$ cat config.mk
export PLATFORM = asap7
export DESIGN_NAME = pipe_hazard_ctrl_flat
export DESIGN_NICKNAME = d
export VERILOG_FILES = /design/src/rtl/pipe_hazard_ctrl_pkg.sv /design/src/rtl/pipe_hazard_ctrl_if.sv /design/src/rtl/pipe_hazard_ctrl_hz_match.sv /design/src/rtl/pipe_hazard_ctrl.sv /design/src/flat_wrapper.sv
export SDC_FILE = /design/constraint.sdc
export NUM_CORES = 1
export LEC_CHECK = 0
export ABC_AREA = 1
export BUFFER_PORTS_ARGS = -buffer_cell BUFx2_ASAP7_75t_R
export CAP_MARGIN = 10
export CELL_PAD_IN_SITES_DETAIL_PLACEMENT = 2
export CELL_PAD_IN_SITES_GLOBAL_PLACEMENT = 2
export CORE_MARGIN = 2.5
export CORE_UTILIZATION = 43
export CORNER = TC
export CTS_CLUSTER_DIAMETER = 25
export DETAILED_ROUTE_END_ITERATION = 10
export PLACE_DENSITY = 0.92
export SYNTH_ARGS = -nofsm -noshare
export SYNTH_HDL_FRONTEND = slang
export SYNTH_SLANG_ARGS = --single-unit
$ cat constraint.sdc
# times in ps, capacitances in fF
create_clock -name clk_i -period 580 [get_ports clk_i]
set_input_delay 29 -clock clk_i [delete_from_list [all_inputs] [get_ports clk_i]]
set_output_delay 29 -clock clk_i [all_outputs]
set_load 0.5 [all_outputs]
$ cat src/rtl/pipe_hazard_ctrl_pkg.sv
// Shared types for the pipeline hazard controller.
//   fwd_sel_e   : EX operand source select (register file, WB result, MEM result)
//   stage_rec_t : one in-flight instruction as seen by hazard detection
//   fwd_pick    : priority select between a MEM and a WB producer
package pipe_hazard_ctrl_pkg;

    // Records carry a register address of this width. Narrower addresses are
    // zero-extended into it, so any RA_W up to this value is supported.
    localparam int REC_RA_W = 8;

    typedef enum logic [1:0] {
        FWD_REG = 2'd0,
        FWD_WB  = 2'd1,
        FWD_MEM = 2'd2
    } fwd_sel_e;

    typedef struct packed {
        logic                valid;
        logic [REC_RA_W-1:0] rd;
        logic                regwrite;
        logic                memread;
    } stage_rec_t;

    localparam stage_rec_t REC_EMPTY = '0;

    // MEM holds the younger producer, so it wins over WB.
    function automatic fwd_sel_e fwd_pick(input logic mem_hit, input logic wb_hit);
        if (mem_hit) begin
            return FWD_MEM;
        end else if (wb_hit) begin
            return FWD_WB;
        end
        return FWD_REG;
    endfunction

endpackage

$ cat src/rtl/pipe_hazard_ctrl_if.sv
// Bundle between the pipeline datapath and the hazard controller.
//   master : pipeline side, drives the ID-stage fields and dmem_ready_i
//   slave  : hazard controller, drives the pipeline control outputs
//
// Handshake: id_valid_i qualifies every other id_* field; the ID slot is
// consumed on a cycle where id_valid_i=1 and pc_write_o=1 (no stall, no hold).
// dmem_ready_i is the completion strobe for the access held in MEM: while a
// load sits in MEM with dmem_ready_i=0 the back end is frozen, and the load
// retires from MEM on the first clock edge that sees dmem_ready_i=1.
interface pipe_hazard_ctrl_if #(
    parameter int RA_W  = 5,
    parameter int CNT_W = 32
);
    logic            id_valid_i;
    logic [RA_W-1:0] id_rs1_i;
    logic [RA_W-1:0] id_rs2_i;
    logic            id_rs1_used_i;
    logic            id_rs2_used_i;
    logic [RA_W-1:0] id_rd_i;
    logic            id_regwrite_i;
    logic            id_memread_i;
    logic            id_branch_i;
    logic            id_taken_i;
    logic            dmem_ready_i;

    logic             pc_write_o;
    logic             ifid_write_o;
    logic             ifid_flush_o;
    logic             idex_bubble_o;
    logic             pipe_hold_o;
    logic [1:0]       fwd_a_o;
    logic [1:0]       fwd_b_o;
    logic             fwd_br_a_o;
    logic             fwd_br_b_o;
    logic [CNT_W-1:0] stall_cnt_o;
    logic [CNT_W-1:0] flush_cnt_o;

    modport master (
        output id_valid_i, id_rs1_i, id_rs2_i, id_rs1_used_i, id_rs2_used_i,
               id_rd_i, id_regwrite_i, id_memread_i, id_branch_i, id_taken_i,
               dmem_ready_i,
        input  pc_write_o, ifid_write_o, ifid_flush_o, idex_bubble_o, pipe_hold_o,
               fwd_a_o, fwd_b_o, fwd_br_a_o, fwd_br_b_o, stall_cnt_o, flush_cnt_o
    );

    modport slave (
        input  id_valid_i, id_rs1_i, id_rs2_i, id_rs1_used_i, id_rs2_used_i,
               id_rd_i, id_regwrite_i, id_memread_i, id_branch_i, id_taken_i,
               dmem_ready_i,
        output pc_write_o, ifid_write_o, ifid_flush_o, idex_bubble_o, pipe_hold_o,
               fwd_a_o, fwd_b_o, fwd_br_a_o, fwd_br_b_o, stall_cnt_o, flush_cnt_o
    );

endinterface

$ cat src/rtl/pipe_hazard_ctrl_hz_match.sv
// hz_match: does one source register depend on one in-flight record?
//   i_src   : source register address
//   i_rec   : stage record (valid, rd, regwrite, memread)
//   o_match : record is valid, writes a register, rd is not x0, rd == i_src
module hz_match
    import pipe_hazard_ctrl_pkg::*;
#(
    parameter int RA_W = 5
) (
    input  logic [RA_W-1:0] i_src,
    input  stage_rec_t      i_rec,
    output logic            o_match
);

    logic [REC_RA_W-1:0] w_src;

    assign w_src   = REC_RA_W'(i_src);
    // x0 is hard-wired zero, so a write to it never creates a dependency.
    assign o_match = i_rec.valid & i_rec.regwrite & (i_rec.rd != '0) & (i_rec.rd == w_src);

endmodule

$ cat src/rtl/pipe_hazard_ctrl.sv
// pipe_hazard_ctrl: stall / flush / forwarding control for a 5-stage pipeline.
// Tracks EX, MEM and WB as records and derives all controls combinationally.
//   clk_i, rst_n_i : clock, asynchronous active-low reset
//   hz (slave)     : ID fields + dmem_ready_i in; pc_write_o, ifid_write_o,
//                    ifid_flush_o, idex_bubble_o, pipe_hold_o, fwd_a/b_o,
//                    fwd_br_a/b_o, stall_cnt_o, flush_cnt_o out
// FWD_EN=1 forwards from MEM/WB; FWD_EN=0 interlocks on every dependency.
module pipe_hazard_ctrl
    import pipe_hazard_ctrl_pkg::*;
#(
    parameter int RA_W   = 5,
    parameter int FWD_EN = 1,
    parameter int CNT_W  = 32
) (
    input  logic              clk_i,
    input  logic              rst_n_i,
    pipe_hazard_ctrl_if.slave hz
);

    localparam bit C_FWD = (FWD_EN != 0);

    stage_rec_t       r_ex, r_mem, r_wb;
    logic [RA_W-1:0]  r_ex_src  [2];
    logic             r_ex_used [2];
    logic [CNT_W-1:0] r_stall_cnt, r_flush_cnt;

    stage_rec_t      w_recs    [3];
    logic [RA_W-1:0] w_id_src  [2];
    logic            w_id_used [2];
    logic            w_id_m    [2][3];  // [ID source][EX, MEM, WB]
    logic            w_ex_m_mem[2];
    logic            w_ex_m_wb [2];

    assign w_recs[0]    = r_ex;
    assign w_recs[1]    = r_mem;
    assign w_recs[2]    = r_wb;
    assign w_id_src[0]  = hz.id_rs1_i;
    assign w_id_src[1]  = hz.id_rs2_i;
    assign w_id_used[0] = hz.id_rs1_used_i;
    assign w_id_used[1] = hz.id_rs2_used_i;

    for (genvar s = 0; s < 2; s++) begin : g_src
        for (genvar k = 0; k < 3; k++) begin : g_rec
            hz_match #(.RA_W(RA_W)) u_id_match (
                .i_src(w_id_src[s]), .i_rec(w_recs[k]), .o_match(w_id_m[s][k])
            );
        end
        hz_match #(.RA_W(RA_W)) u_ex_mem_match (
            .i_src(r_ex_src[s]), .i_rec(r_mem), .o_match(w_ex_m_mem[s])
        );
        hz_match #(.RA_W(RA_W)) u_ex_wb_match (
            .i_src(r_ex_src[s]), .i_rec(r_wb), .o_match(w_ex_m_wb[s])
        );
    end

    logic w_hold, w_stall_raw, w_stall, w_flush;

    // A load waiting in MEM freezes the whole back end.
    assign w_hold = r_mem.valid & r_mem.memread & ~hz.dmem_ready_i;

    always_comb begin
        w_stall_raw = 1'b0;
        for (int s = 0; s < 2; s++) begin
            if (hz.id_valid_i && w_id_used[s]) begin
                if (C_FWD) begin
                    // Load data exists only after MEM, one cycle too late for EX.
                    if (w_id_m[s][0] && r_ex.memread) begin
                        w_stall_raw = 1'b1;
                    end
                    // Branches compare in ID: only a settled ALU result in MEM
                    // can be forwarded there.
                    if (hz.id_branch_i && (w_id_m[s][0] || (w_id_m[s][1] && r_mem.memread))) begin
                        w_stall_raw = 1'b1;
                    end
                end else if (w_id_m[s][0] || w_id_m[s][1] || w_id_m[s][2]) begin
                    w_stall_raw = 1'b1;
                end
            end
        end
    end

    assign w_stall = w_stall_raw & ~w_hold;
    assign w_flush = hz.id_valid_i & hz.id_branch_i & hz.id_taken_i & ~w_stall & ~w_hold;

    fwd_sel_e w_fwd_a, w_fwd_b;
    logic     w_br_a, w_br_b;

    always_comb begin
        w_fwd_a = FWD_REG;
        w_fwd_b = FWD_REG;
        w_br_a  = 1'b0;
        w_br_b  = 1'b0;
        if (C_FWD) begin
            w_fwd_a = fwd_pick(r_ex_used[0] & w_ex_m_mem[0], r_ex_used[0] & w_ex_m_wb[0]);
            w_fwd_b = fwd_pick(r_ex_used[1] & w_ex_m_mem[1], r_ex_used[1] & w_ex_m_wb[1]);
            w_br_a  = w_id_m[0][1] & ~r_mem.memread;
            w_br_b  = w_id_m[1][1] & ~r_mem.memread;
        end
    end

    assign hz.pc_write_o    = ~(w_stall | w_hold);
    assign hz.ifid_write_o  = ~(w_stall | w_hold);
    assign hz.ifid_flush_o  = w_flush;
    assign hz.idex_bubble_o = w_stall;
    assign hz.pipe_hold_o   = w_hold;
    assign hz.fwd_a_o       = w_fwd_a;
    assign hz.fwd_b_o       = w_fwd_b;
    assign hz.fwd_br_a_o    = w_br_a;
    assign hz.fwd_br_b_o    = w_br_b;
    assign hz.stall_cnt_o   = r_stall_cnt;
    assign hz.flush_cnt_o   = r_flush_cnt;

    always_ff @(posedge clk_i or negedge rst_n_i) begin
        if (!rst_n_i) begin
            r_ex         <= REC_EMPTY;
            r_mem        <= REC_EMPTY;
            r_wb         <= REC_EMPTY;
            r_ex_src[0]  <= '0;
            r_ex_src[1]  <= '0;
            r_ex_used[0] <= 1'b0;
            r_ex_used[1] <= 1'b0;
            r_stall_cnt  <= '0;
            r_flush_cnt  <= '0;
        end else begin
            if (!w_hold) begin
                r_wb  <= r_mem;
                r_mem <= r_ex;
                if (hz.id_valid_i && !w_stall) begin
                    r_ex         <= '{valid: 1'b1, rd: REC_RA_W'(hz.id_rd_i),
                                      regwrite: hz.id_regwrite_i, memread: hz.id_memread_i};
                    r_ex_src[0]  <= hz.id_rs1_i;
                    r_ex_src[1]  <= hz.id_rs2_i;
                    r_ex_used[0] <= hz.id_rs1_used_i;
                    r_ex_used[1] <= hz.id_rs2_used_i;
                end else begin
                    // Bubble: no sources read, so it never asks for forwarding.
                    r_ex         <= REC_EMPTY;
                    r_ex_src[0]  <= '0;
                    r_ex_src[1]  <= '0;
                    r_ex_used[0] <= 1'b0;
                    r_ex_used[1] <= 1'b0;
                end
            end
            if ((w_stall || w_hold) && (r_stall_cnt != '1)) begin
                r_stall_cnt <= r_stall_cnt + CNT_W'(1);
            end
            if (w_flush && (r_flush_cnt != '1)) begin
                r_flush_cnt <= r_flush_cnt + CNT_W'(1);
            end
        end
    end

endmodule

$ cat src/flat_wrapper.sv
// flat-port wrapper written by rule: the top's interface ports become plain ports
module pipe_hazard_ctrl_flat import pipe_hazard_ctrl_pkg::*;
#(
    parameter int RA_W   = 5,
    parameter int FWD_EN = 1,
    parameter int CNT_W  = 32
)
  (clk_i, rst_n_i, hz_id_valid_i, hz_id_rs1_i, hz_id_rs2_i, hz_id_rs1_used_i, hz_id_rs2_used_i, hz_id_rd_i, hz_id_regwrite_i, hz_id_memread_i, hz_id_branch_i, hz_id_taken_i, hz_dmem_ready_i, hz_pc_write_o, hz_ifid_write_o, hz_ifid_flush_o, hz_idex_bubble_o, hz_pipe_hold_o, hz_fwd_a_o, hz_fwd_b_o, hz_fwd_br_a_o, hz_fwd_br_b_o, hz_stall_cnt_o, hz_flush_cnt_o);
  pipe_hazard_ctrl_if #(.RA_W(RA_W), .CNT_W(CNT_W)) hz_i ();
  input  logic clk_i;
  input  logic rst_n_i;
  input wire logic [$bits(hz_i.id_valid_i)-1:0] hz_id_valid_i;
  input wire logic [$bits(hz_i.id_rs1_i)-1:0] hz_id_rs1_i;
  input wire logic [$bits(hz_i.id_rs2_i)-1:0] hz_id_rs2_i;
  input wire logic [$bits(hz_i.id_rs1_used_i)-1:0] hz_id_rs1_used_i;
  input wire logic [$bits(hz_i.id_rs2_used_i)-1:0] hz_id_rs2_used_i;
  input wire logic [$bits(hz_i.id_rd_i)-1:0] hz_id_rd_i;
  input wire logic [$bits(hz_i.id_regwrite_i)-1:0] hz_id_regwrite_i;
  input wire logic [$bits(hz_i.id_memread_i)-1:0] hz_id_memread_i;
  input wire logic [$bits(hz_i.id_branch_i)-1:0] hz_id_branch_i;
  input wire logic [$bits(hz_i.id_taken_i)-1:0] hz_id_taken_i;
  input wire logic [$bits(hz_i.dmem_ready_i)-1:0] hz_dmem_ready_i;
  output wire logic [$bits(hz_i.pc_write_o)-1:0] hz_pc_write_o;
  output wire logic [$bits(hz_i.ifid_write_o)-1:0] hz_ifid_write_o;
  output wire logic [$bits(hz_i.ifid_flush_o)-1:0] hz_ifid_flush_o;
  output wire logic [$bits(hz_i.idex_bubble_o)-1:0] hz_idex_bubble_o;
  output wire logic [$bits(hz_i.pipe_hold_o)-1:0] hz_pipe_hold_o;
  output wire logic [$bits(hz_i.fwd_a_o)-1:0] hz_fwd_a_o;
  output wire logic [$bits(hz_i.fwd_b_o)-1:0] hz_fwd_b_o;
  output wire logic [$bits(hz_i.fwd_br_a_o)-1:0] hz_fwd_br_a_o;
  output wire logic [$bits(hz_i.fwd_br_b_o)-1:0] hz_fwd_br_b_o;
  output wire logic [$bits(hz_i.stall_cnt_o)-1:0] hz_stall_cnt_o;
  output wire logic [$bits(hz_i.flush_cnt_o)-1:0] hz_flush_cnt_o;
  assign hz_i.id_valid_i = hz_id_valid_i;
  assign hz_i.id_rs1_i = hz_id_rs1_i;
  assign hz_i.id_rs2_i = hz_id_rs2_i;
  assign hz_i.id_rs1_used_i = hz_id_rs1_used_i;
  assign hz_i.id_rs2_used_i = hz_id_rs2_used_i;
  assign hz_i.id_rd_i = hz_id_rd_i;
  assign hz_i.id_regwrite_i = hz_id_regwrite_i;
  assign hz_i.id_memread_i = hz_id_memread_i;
  assign hz_i.id_branch_i = hz_id_branch_i;
  assign hz_i.id_taken_i = hz_id_taken_i;
  assign hz_i.dmem_ready_i = hz_dmem_ready_i;
  assign hz_pc_write_o = hz_i.pc_write_o;
  assign hz_ifid_write_o = hz_i.ifid_write_o;
  assign hz_ifid_flush_o = hz_i.ifid_flush_o;
  assign hz_idex_bubble_o = hz_i.idex_bubble_o;
  assign hz_pipe_hold_o = hz_i.pipe_hold_o;
  assign hz_fwd_a_o = hz_i.fwd_a_o;
  assign hz_fwd_b_o = hz_i.fwd_b_o;
  assign hz_fwd_br_a_o = hz_i.fwd_br_a_o;
  assign hz_fwd_br_b_o = hz_i.fwd_br_b_o;
  assign hz_stall_cnt_o = hz_i.stall_cnt_o;
  assign hz_flush_cnt_o = hz_i.flush_cnt_o;
  pipe_hazard_ctrl #(.RA_W(RA_W), .FWD_EN(FWD_EN), .CNT_W(CNT_W)) u_core (.clk_i(clk_i), .rst_n_i(rst_n_i), .hz(hz_i));
endmodule
==> results.yml, run 1 <==
critical_path:
  startpoint_type: "flip-flop"
  crit_path_frequent_cell: "INVx1"
  crit_type: "flip-flop to primary output"
  rrSetupSlack_ps: 115
  reg2reg_from: "u_core.hz.flush_cnt_o[0]"
  critPathArrivalTime_ps: 467
  crit_path_cell_trace: "INVx1, AND3x1, INVx1, BUFx3, AND3x1, INVx1, NOR3x1, BUFx3, BUFx2"
  ff2ff_path_depth: 10
  cpPeakStageDelay_ps: 75
  rr_endpoint: "u_core.hz.flush_cnt_o[12]"
  cp_max_fo: 32
  required_ps: 551
  cp-end-kind: "primary output"
  critPathSlowestCell: "DFFASRHQNx1"
layout:
  nets: 970
  area_delta_synth_final_pct: 16.6
  final_cell_count_no_fill: 1059
  diodes: 0
  final_area_um2: 117
  layout-drive-gt1-share: 0.273
synthesis:
  ys_warn_count: 1
  avgSynthCellArea_um2: 0.138
  ys_seq_area_frac: 0.374
  syn_area_um2: 100
  synth_cell_types: 32
  synth_seq_cells: 99
  synthCells: 729
routing:
  dr.pass1.iters: 4
  postRouteAntennaNets: 0
  wirelength_um: 2910
  dr_total_vias: 7339
  wl_m4_um: 279
  viasPerCell: 6.93
  drt-wirelength-per-cell_um: 2.75
  wl_m2_um: 1040
  routed-wl-m3_um: 1510
  drt-initial-drc-count: 154
  remaining_drc_errors: 0
clock_network:
  path_clk_slew_ps: 30
  clk-insertion-delay-late_ps: 69
  cts_tree: "done"
  cts_max_path_buffers: 2
  clockRootBuffer: "BUFx4"
  numCtsBuffers: 9
  post_cts_resized: 0
  htreeDepth: 3
  numClockSinks: 99
timing:
  clock.fmax_mhz: 2020
  slew_headroom: 0.294
  fin_crit_ps: 496
  finalCritPeriodShare: 0.855
  setup_violations: 0
  rsz0062_at_grt: "false"
  fin_setup_tns_ps: 0
  clock_skew_ps: 6.33
  finalHoldViolCount: 0
  slew_violations: 0
  tightestPinTransition_ps: 226
floorplan:
  start_util: 0.444
  fp.dieH_um: 20.3
  die-area_um2: 411
  die_x_um: 20.3
  rows: 55
  ios: 100
  core-area_um2: 226
global_route:
  grt_usage: 0.0850
  grt_first_pass_wirelength_um: 4400
  grt_start_max_net_pins: 55
  grt.overflow.total: 0
  grt_pass1_vias: 7233
placement:
  post-place-cells: 1013
  portBuffers: 99
  place_hpwl_um: 1900
  placed_cell_area_um2: 113
  gp_congestion: 0.532
power:
  p_per_area_nw_per_um2: 3580
  seqPwrFrac: 0.421
  power_switching_mw: 0.163
  p_comb_frac: 0.297
  p_leak_nw: 84.8
  peakVddDrop_mv: 1.73
  pwr-share-clk: 0.282
  sw_frac_of_total: 0.390
  internal_power_mw: 0.255
  power_mw: 0.419
run:
  maxCapViolCount: 0
status:
  status: "completed"
min_path:
  hold_path_class: "primary input to asynchronous set/reset pin"
cells in the final DEF (no fill, tap or decap), types with 2 or more instances in the layout:
master       count
OR3x1            5
AND4x1           7
BUFx6f           2
NOR2x2           3
NOR3x1           5
XNOR2x2         13
OA21x2           2
NOR2x1          70
BUFx2          130
NAND2x1         85
INVx1          112
OAI21x1         62
BUFx3            8
XOR2x2          56
AOI21x1         29
TIEHIx1         99
NAND2x2          3
NAND3x1         41
INVx2            4
AO21x1          11
AND5x1           6
BUFx4            9
AND2x2          22
OAI22x1          4
AND3x1          35
DFFASRHQNx1     99
AO22x1          16
OR5x1            2
synth_stat cells (all sizes together):
master / instances / share of area
AND3: 36 / 0.031
XNOR2: 13 / 0.021
OR5: 2 / 0.0023
XOR2: 57 / 0.091
OR4: 1 / 0.0010
OAI22: 4 / 0.0058
AOI21: 29 / 0.034
NOR3: 5 / 0.0080
AO22: 16 / 0.021
NAND2: 88 / 0.078
OR3: 5 / 0.0044
DFFASRHQN: 99 / 0.37
AO21: 11 / 0.0096
INV: 116 / 0.051
BUF: 32 / 0.029
AND4: 7 / 0.0071
OR2: 1 / 0.00087
AND5: 6 / 0.0070
AND2: 22 / 0.019
NAND3: 41 / 0.065
NOR2: 73 / 0.065
OA21: 2 / 0.0020
OAI21: 62 / 0.072
TIEHI: 1 / 0.00044
worst max path at each step:
stage	startpoint	endpoint	slack [ps]	depth (start not counted)
2_1_floorplan	u_core.hz.stall_cnt_o[0]	u_core.hz.stall_cnt_o[28]	214	12
3_3_place_gp	u_core.hz.stall_cnt_o[0]	u_core.hz.stall_cnt_o[1]	126	10
3_5_place_dp	u_core.hz.stall_cnt_o[0]	u_core.hz.stall_cnt_o[17]	113	10
4_1_cts	u_core.r_mem[0]	hz_ifid_flush_o	101	9
5_1_grt	u_core.r_mem[0]	hz_ifid_flush_o	73	9
6_report	u_core.r_mem[0]	hz_ifid_flush_o	84	9
final cells by class:
class	instances	area, µm²
Fill cell	1572	109
Multi-Input combinational cell	481	54.9
Sequential cell	99	37.5
Timing Repair Buffer	139	10.4
Inverter	116	5.13
Tie cell	99	4.33
Tap cell	110	3.21
Clock buffer	12	1.37
Clock inverter	3	0.262
through the flow:
step                worst slack, ps  hold WS [ps]   util
finish                         84.1          4.31  0.518
CTS                             101        0.0515  0.518
floorplan                       214          7.84      -
global placement                126          52.2  0.501
detailed placement              113          52.7  0.501
global route                   72.6          3.05  0.518
worst max-delay path, delay by kind of cell (launching register included):
kind,cells,cell delay [ps]
buffers and inverters,6,222
AND/OR/NAND/NOR,3,88
flip-flops,1,75
repair_timing:
item | 4_1_cts | 5_1_grt
endpoints found under the setup margin | 0 | 0
setup buffers | 0 | 0
hold endpoints to repair | 71 | 3
hold buffers | 30 | 1
power by group through the flow:
stage / clock network (mW) / registers [mW] / logic [mW]
floorplan: 0 / 0.175 / 0.0934
global route: 0.124 / 0.177 / 0.131
finish: 0.118 / 0.176 / 0.124
CTS: 0.118 / 0.176 / 0.123
global placement: 0 / 0.180 / 0.117
detailed placement: 0 / 0.180 / 0.119
flip-flops by register name (all words and copies together), names as in the netlist:
signal                 flops
u_core.hz.flush_cnt_o     32
u_core.hz.stall_cnt_o     32
u_core.r_ex                8
u_core.r_ex_src           10
u_core.r_ex_used           2
u_core.r_mem               8
u_core.r_wb                7
cell families after synthesis:
| logic type | synth area share |
|---|---|
| simple gates | 0.290 |
| xor+xnor | 0.112 |
| compound gates | 0.144 |
| other cells | 0.000435 |
| flops | 0.374 |
| buf+inv | 0.0797 |
layer usage:
| layer | track usage | vias up | part of all wire |
|---|---|---|---|
| M3 | 0.186 | 388 | 0.52 |
| M5 | 0.0189 | 0 | 0.029 |
| M4 | 0.0308 | 62 | 0.096 |
| M7 | 0 | - | 0 |
| M1 | - | 2642 | - |
| M6 | 0 | 0 | 0 |
| M2 | 0.175 | 4247 | 0.36 |
Note: power is estimated with default switching activity, not from simulation.
==> inputs of run 2 (changes only) <==
- CAP_MARGIN: 10 -> 0
- CTS_BUF_LIST: not set -> BUFx4_ASAP7_75t_R
- GPL_TIMING_DRIVEN: not set -> 0
==> run 2 against run 1 <==
  * Final area increased by 3.3%
  * Setup slack improved by 49 ps
  * Global-route usage increased by 0.050 points
  * Register-to-register slack improved by 67 ps
  * First-iteration DRC count decreased by 0.65%
  * Die area unchanged
  * Critical endpoint unchanged
  * Largest power group unchanged
  * Highest routed layer unchanged
==> results.yml, run 2 (same netlist as run 1, synthesis figures left out) <==
critical_path:
  ff2ff_path_depth: 12
  cp-end-kind: "primary output"
  critPathArrivalTime_ps: 418
  reg2reg_from: "u_core.hz.stall_cnt_o[0]"
  startpoint_type: "flip-flop"
  rrSetupSlack_ps: 182
  crit_type: "flip-flop to primary output"
  rr_endpoint: "u_core.hz.stall_cnt_o[28]"
  cp_max_fo: 10
  required_ps: 551
routing:
  remaining_drc_errors: 0
  wl_m2_um: 1050
  routed-wl-m3_um: 1560
  wl_m4_um: 303
  viasPerCell: 6.93
  dr.pass1.iters: 4
  dr_total_vias: 7565
  drt-initial-drc-count: 153
  wirelength_um: 3000
  drt-wirelength-per-cell_um: 2.75
  postRouteAntennaNets: 0
floorplan:
  rows: 55
  fp.dieH_um: 20.3
  core-area_um2: 226
  die-area_um2: 411
  start_util: 0.444
  ios: 100
  die_x_um: 20.3
timing:
  hold_ws_ps: 2.09
  fin_setup_tns_ps: 0
  clock.fmax_mhz: 2240
  slew_violations: 0
  finalHoldViolCount: 0
  rsz0062_at_grt: "false"
  fin_crit_ps: 447
  clock_skew_ps: 9.08
  tightestPinTransition_ps: 154
  finalCritPeriodShare: 0.771
  slew_headroom: 0.520
  setup_violations: 0
layout:
  area_delta_synth_final_pct: 20.4
  nets: 1002
  diodes: 0
  final_cell_mix: "BUFx2 (149), INVx1 (112), DFFASRHQNx1 (99), TIEHIx1 (99), NAND2x1 (85)"
  layout_commonest_cell: "BUFx2"
  layout-drive-gt1-share: 0.297
clock_network:
  cts_max_path_buffers: 2
  numClockSinks: 99
  clk-insertion-delay-late_ps: 73
  path_clk_slew_ps: 40
  cts_setup_buffers: 0
  htreeDepth: 3
  cts_tree: "done"
  clockRootBuffer: "BUFx4"
  numCtsBuffers: 9
  post_cts_resized: 0
  holdBufCountCts: 34
placement:
  portBuffers: 99
  gp_congestion: 0.540
  place_hpwl_um: 1990
power:
  internal_power_mw: 0.250
  p_leak_nw: 90.2
  pwr-share-clk: 0.281
  sw_frac_of_total: 0.414
  peakVddDrop_mv: 1.78
  power_switching_mw: 0.176
  p_comb_frac: 0.310
  seqPwrFrac: 0.409
  p_per_area_nw_per_um2: 3520
run:
  maxCapViolCount: 0
global_route:
  grt_usage: 0.0855
  grt_first_pass_wirelength_um: 4440
  grt_start_max_net_pins: 39
  grt_pass1_vias: 7438
  grt.overflow.total: 0
status:
  status: "completed"
min_path:
  hold_path_class: "primary input to asynchronous set/reset pin"
==> run 2: cell count changes in the layout (fill, tap and decap cells not counted), moves of 2 or more <==
| cell | before | now |
|---|---|---|
| BUFx2 | 130 | 149 |
| BUFx3 | 8 | 13 |
| BUFx4f | 0 | 5 |
| CKINVDCx5p33 | 0 | 2 |
==> run 2: worst max-delay path by stage <==
stage,start,end,slack [ps],depth (start not counted)
2_1_floorplan,u_core.hz.stall_cnt_o[0],u_core.hz.stall_cnt_o[28],214,12
3_3_place_gp,u_core.hz.stall_cnt_o[0],u_core.hz.stall_cnt_o[28],183,12
3_5_place_dp,u_core.hz.stall_cnt_o[0],u_core.hz.stall_cnt_o[30],182,12
4_1_cts,u_core.r_ex[6],hz_ifid_flush_o,144,9
5_1_grt,u_core.r_mem[3],hz_ifid_flush_o,121,9
6_report,u_core.r_ex[6],hz_ifid_flush_o,133,9
==> run 2: per-layer routing <==
metal | vias to the layer above | share of wire | global-route usage
M1 | 2707 | - | -
M2 | 4367 | 0.35 | 0.178
M3 | 424 | 0.52 | 0.188
M4 | 67 | 0.10 | 0.0292
M5 | 0 | 0.028 | 0.0172
M6 | 0 | 0 | 0
M7 | - | 0 | 0
==> run 2: critical path, stage by stage, from the launching register on <==
cell and delay, ps:
DFFASRHQNx1 93, INVx1 31, NAND2x1 15, NAND3x1 27, NOR3x1 20, OAI21x1 26, AOI21x1 22, NOR3x1 34
BUFx3 46, BUFx2 28
==> run 2: power by group through the flow <==
stage | Clock [mW] | Combinational (mW) | Sequential, mW
2_1_floorplan | 0 | 0.0934 | 0.175
3_3_place_gp | 0 | 0.122 | 0.178
3_5_place_dp | 0 | 0.126 | 0.178
4_1_cts | 0.119 | 0.130 | 0.174
5_1_grt | 0.127 | 0.139 | 0.175
6_report | 0.120 | 0.132 | 0.174
==> run 2: stage by stage <==
step | std cells | power [mW] | instance area, µm² | util | setup slack [ps]
after CTS | 1088 | 0.422 | 121 | 0.534 | 144
after detailed placement | 1038 | 0.304 | 116 | 0.513 | 182
after global routing | 1092 | 0.441 | 121 | 0.535 | 121
after floorplan | 827 | 0.268 | 105 | - | 214
final | 1092 | 0.426 | 121 | 0.535 | 133
after global placement | 1036 | 0.299 | 115 | 0.509 | 183
==> run 2: cell type report <==
type	instances	area, µm²
clock inverters	7	1.34
multi-input cells	481	54.9
flip-flops and latches	99	37.5
plain buffers	32	2.87
fillers	1572	105
clock buffers	9	0.919
repair buffers	139	10.8
well taps	110	3.21
tie cells	99	4.33
inverters	116	5.13
==> inputs of run 3 (changes only) <==
- ABC_AREA: 1 -> 0
- CORE_UTILIZATION: 43 -> 40
- PLACE_DENSITY: 0.92 -> 0.86
- clock period: 580 -> 440 ps (I/O delays scaled with it)
==> run 3 against run 2 <==
  * Utilization fell by 2.0 points
  * Critical path depth did not move
  * Synthesized area fell by 21%
  * Wire length fell by 27%
  * Setup slack got worse by 110 ps
  * Final area fell by 18%
  * Global-route usage fell by 1.3 points
  * Cell count fell by 21%
  * Non-clock buffer count fell by 3
  * Clock-buffer cell count rose by 2
  * Register-to-register slack got worse by 160 ps
  * Clock skew fell by 3.7 ps
  * Critical path type unchanged
  * Largest power group unchanged
==> results.yml, run 3 <==
clock_network:
  htreeDepth: 3
  path_clk_slew_ps: 30
  clk-insertion-delay-late_ps: 67
  cts_max_path_buffers: 2
  numCtsBuffers: 9
  numClockSinks: 99
  cts_tree: "done"
  clockRootBuffer: "BUFx4"
routing:
  viasPerCell: 6.55
  drt-initial-drc-count: 112
  postRouteAntennaNets: 0
  remaining_drc_errors: 0
  routed-wl-m3_um: 1100
  drt-wirelength-per-cell_um: 2.53
  dr_total_vias: 5682
  dr.pass1.iters: 4
  wl_m2_um: 771
  wl_m4_um: 211
  wirelength_um: 2190
critical_path:
  cp_max_fo: 10
  crit_path_cell_trace: "BUFx3, XOR2x2, AND5x1, AO32x1, AOI22x1, BUFx6f, BUFx2, NOR2x1, BUFx2"
  startpoint_type: "flip-flop"
  critPathBufInv: 4
  critPathArrivalTime_ps: 396
  critPathSlowestCell: "DFFASRHQNx1"
  crit_type: "flip-flop to primary output"
  critPathTopFamily: "buffers and inverters"
  cp-end-kind: "primary output"
  crit_path_frequent_cell: "BUFx2"
  cpPeakStageDelay_ps: 60
  required_ps: 418
global_route:
  grt_start_max_net_pins: 44
  grt.overflow.total: 0
  grt_first_pass_wirelength_um: 3360
  grt_usage: 0.0727
  grt_pass1_vias: 5805
synthesis:
  synth_top_flop_cell: "DFFASRHQNx1"
  synth_async_sr_flop_share: 1.00
  synth.most_common_cell: "DFFASRHQNx1"
  ys_warn_count: 1
  synth_common_cells: "DFFASRHQNx1 (99), INVx1 (88), OR3x1 (40), XNOR2x2 (37), XNOR2x1 (30)"
  synth_largest_area_cell: "DFFASRHQNx1"
  synth_seq_cells: 99
  ys_seq_area_frac: 0.476
  avgSynthCellArea_um2: 0.157
  synthCells: 504
  synth_area_leaders: "DFFASRHQNx1 (48%), XNOR2x2 (7.5%), XNOR2x1 (6.7%)"
  synth_top_area_frac: 0.476
  synth_cell_types: 36
  syn_area_um2: 78.9
power:
  p_per_area_nw_per_um2: 5990
  power_mw: 0.594
  peakVddDrop_mv: 2.05
  p_leak_nw: 70.1
timing:
  hold_ws_ps: 1.86
  rsz0062_at_grt: "false"
  setup_violations: 0
  slew_headroom: 0.756
  slew_violations: 0
  fin_setup_tns_ps: 0
  timing.final.ws_setup_ps: 22.1
  finalHoldViolCount: 0
  clock_skew_ps: 5.37
  clock.fmax_mhz: 2390
  fin_crit_ps: 418
  tightestPinTransition_ps: 78.2
  finalCritPeriodShare: 0.950
layout:
  final_cell_mix: "BUFx2 (150), DFFASRHQNx1 (99), TIEHIx1 (99)"
  layout_commonest_cell: "BUFx2"
  layout-drive-gt1-share: 0.384
  area_delta_synth_final_pct: 25.8
  final_area_um2: 99.2
  final_cell_count_no_fill: 867
  diodes: 0
  nets: 785
  postLayoutCoreUtil: 0.515
floorplan:
  rows: 51
  die-area_um2: 363
  core-area_um2: 193
  die_x_um: 19.0
  start_util: 0.410
  fp.dieH_um: 19.0
  ios: 100
placement:
  gp_congestion: 0.551
  post-place-cells: 805
  place_hpwl_um: 1620
  portBuffers: 99
  post-place-ws_ps: 27.3
  placed_cell_area_um2: 94.2
status:
  status: "completed"
run:
  maxCapViolCount: 0
min_path:
  hold_path_class: "primary input to flip-flop"
==> run 3: cells by family (layout without fill, tap and decap cells) <==
logic type / Yosys count / in the layout / synth area share
AO/OA/AOI/OAI: 55 / 55 / 0.0797
AND/OR/NAND/NOR: 152 / 152 / 0.187
other: 1 / 99 / 0.000555
buffers and inverters: 109 / 272 / 0.0726
flip-flops: 99 / 99 / 0.476
XOR/XNOR: 88 / 88 / 0.184
==> run 3: metal layers <==
metal / up-vias / GRT usage
M7: - / 0
M4: 72 / 0.0322
M3: 284 / 0.153
M5: 2 / 0.0264
M1: 2030 / -
M6: 0 / 0
M2: 3294 / 0.142
==> run 3: layout make-up <==
class	instances	area [µm²]
tie	99	4.33
fill	1265	93.4
multi-input combinational	295	35.6
clock inverter	5	0.379
timing repair buffer	147	11.5
buffer	21	1.95
sequential	99	37.5
clock buffer	11	1.12
inverter	88	3.85
tap	102	2.97
==> run 3: final timing paths <==
check                           depth (start not counted)  slack (ps)                startpoint                         to
worst max-delay path                                    9          22           u_core.r_mem[3]           hz_idex_bubble_o
worst min-delay path                                    3           2             hz_id_valid_i        u_core.r_ex_used[1]
max in group asynchronous                               4         394                   rst_n_i  u_core.hz.flush_cnt_o[29]
worst min register to register                          1          52            u_core.r_ex[0]            u_core.r_mem[0]
min in group asynchronous                               4           6                   rst_n_i  u_core.hz.stall_cnt_o[21]
worst max register to register                          8          26  u_core.hz.flush_cnt_o[1]  u_core.hz.flush_cnt_o[12]
==> run 3: worst register-to-register path, stage by stage (launching register included) <==
cell         delay (ps)
DFFASRHQNx1          81
OR4x2                62
OR4x2                64
OR3x1                45
OR3x1                41
NAND3x2              25
BUFx6f               29
OR3x1                26
XNOR2x1              23
==> run 3: report_power, final <==
group	internal, mW	switching, mW	total [mW]
Clock	0.0498	0.0928	0.143
Sequential	0.238	0.0344	0.273
Combinational	0.0968	0.0823	0.179
==> run 3: timing repair <==
item,CTS,global route
setup buffers,0,2
hold endpoints to repair,45,0
hold buffers,44,0
endpoints found under the setup margin,0,2
resized for setup,0,2
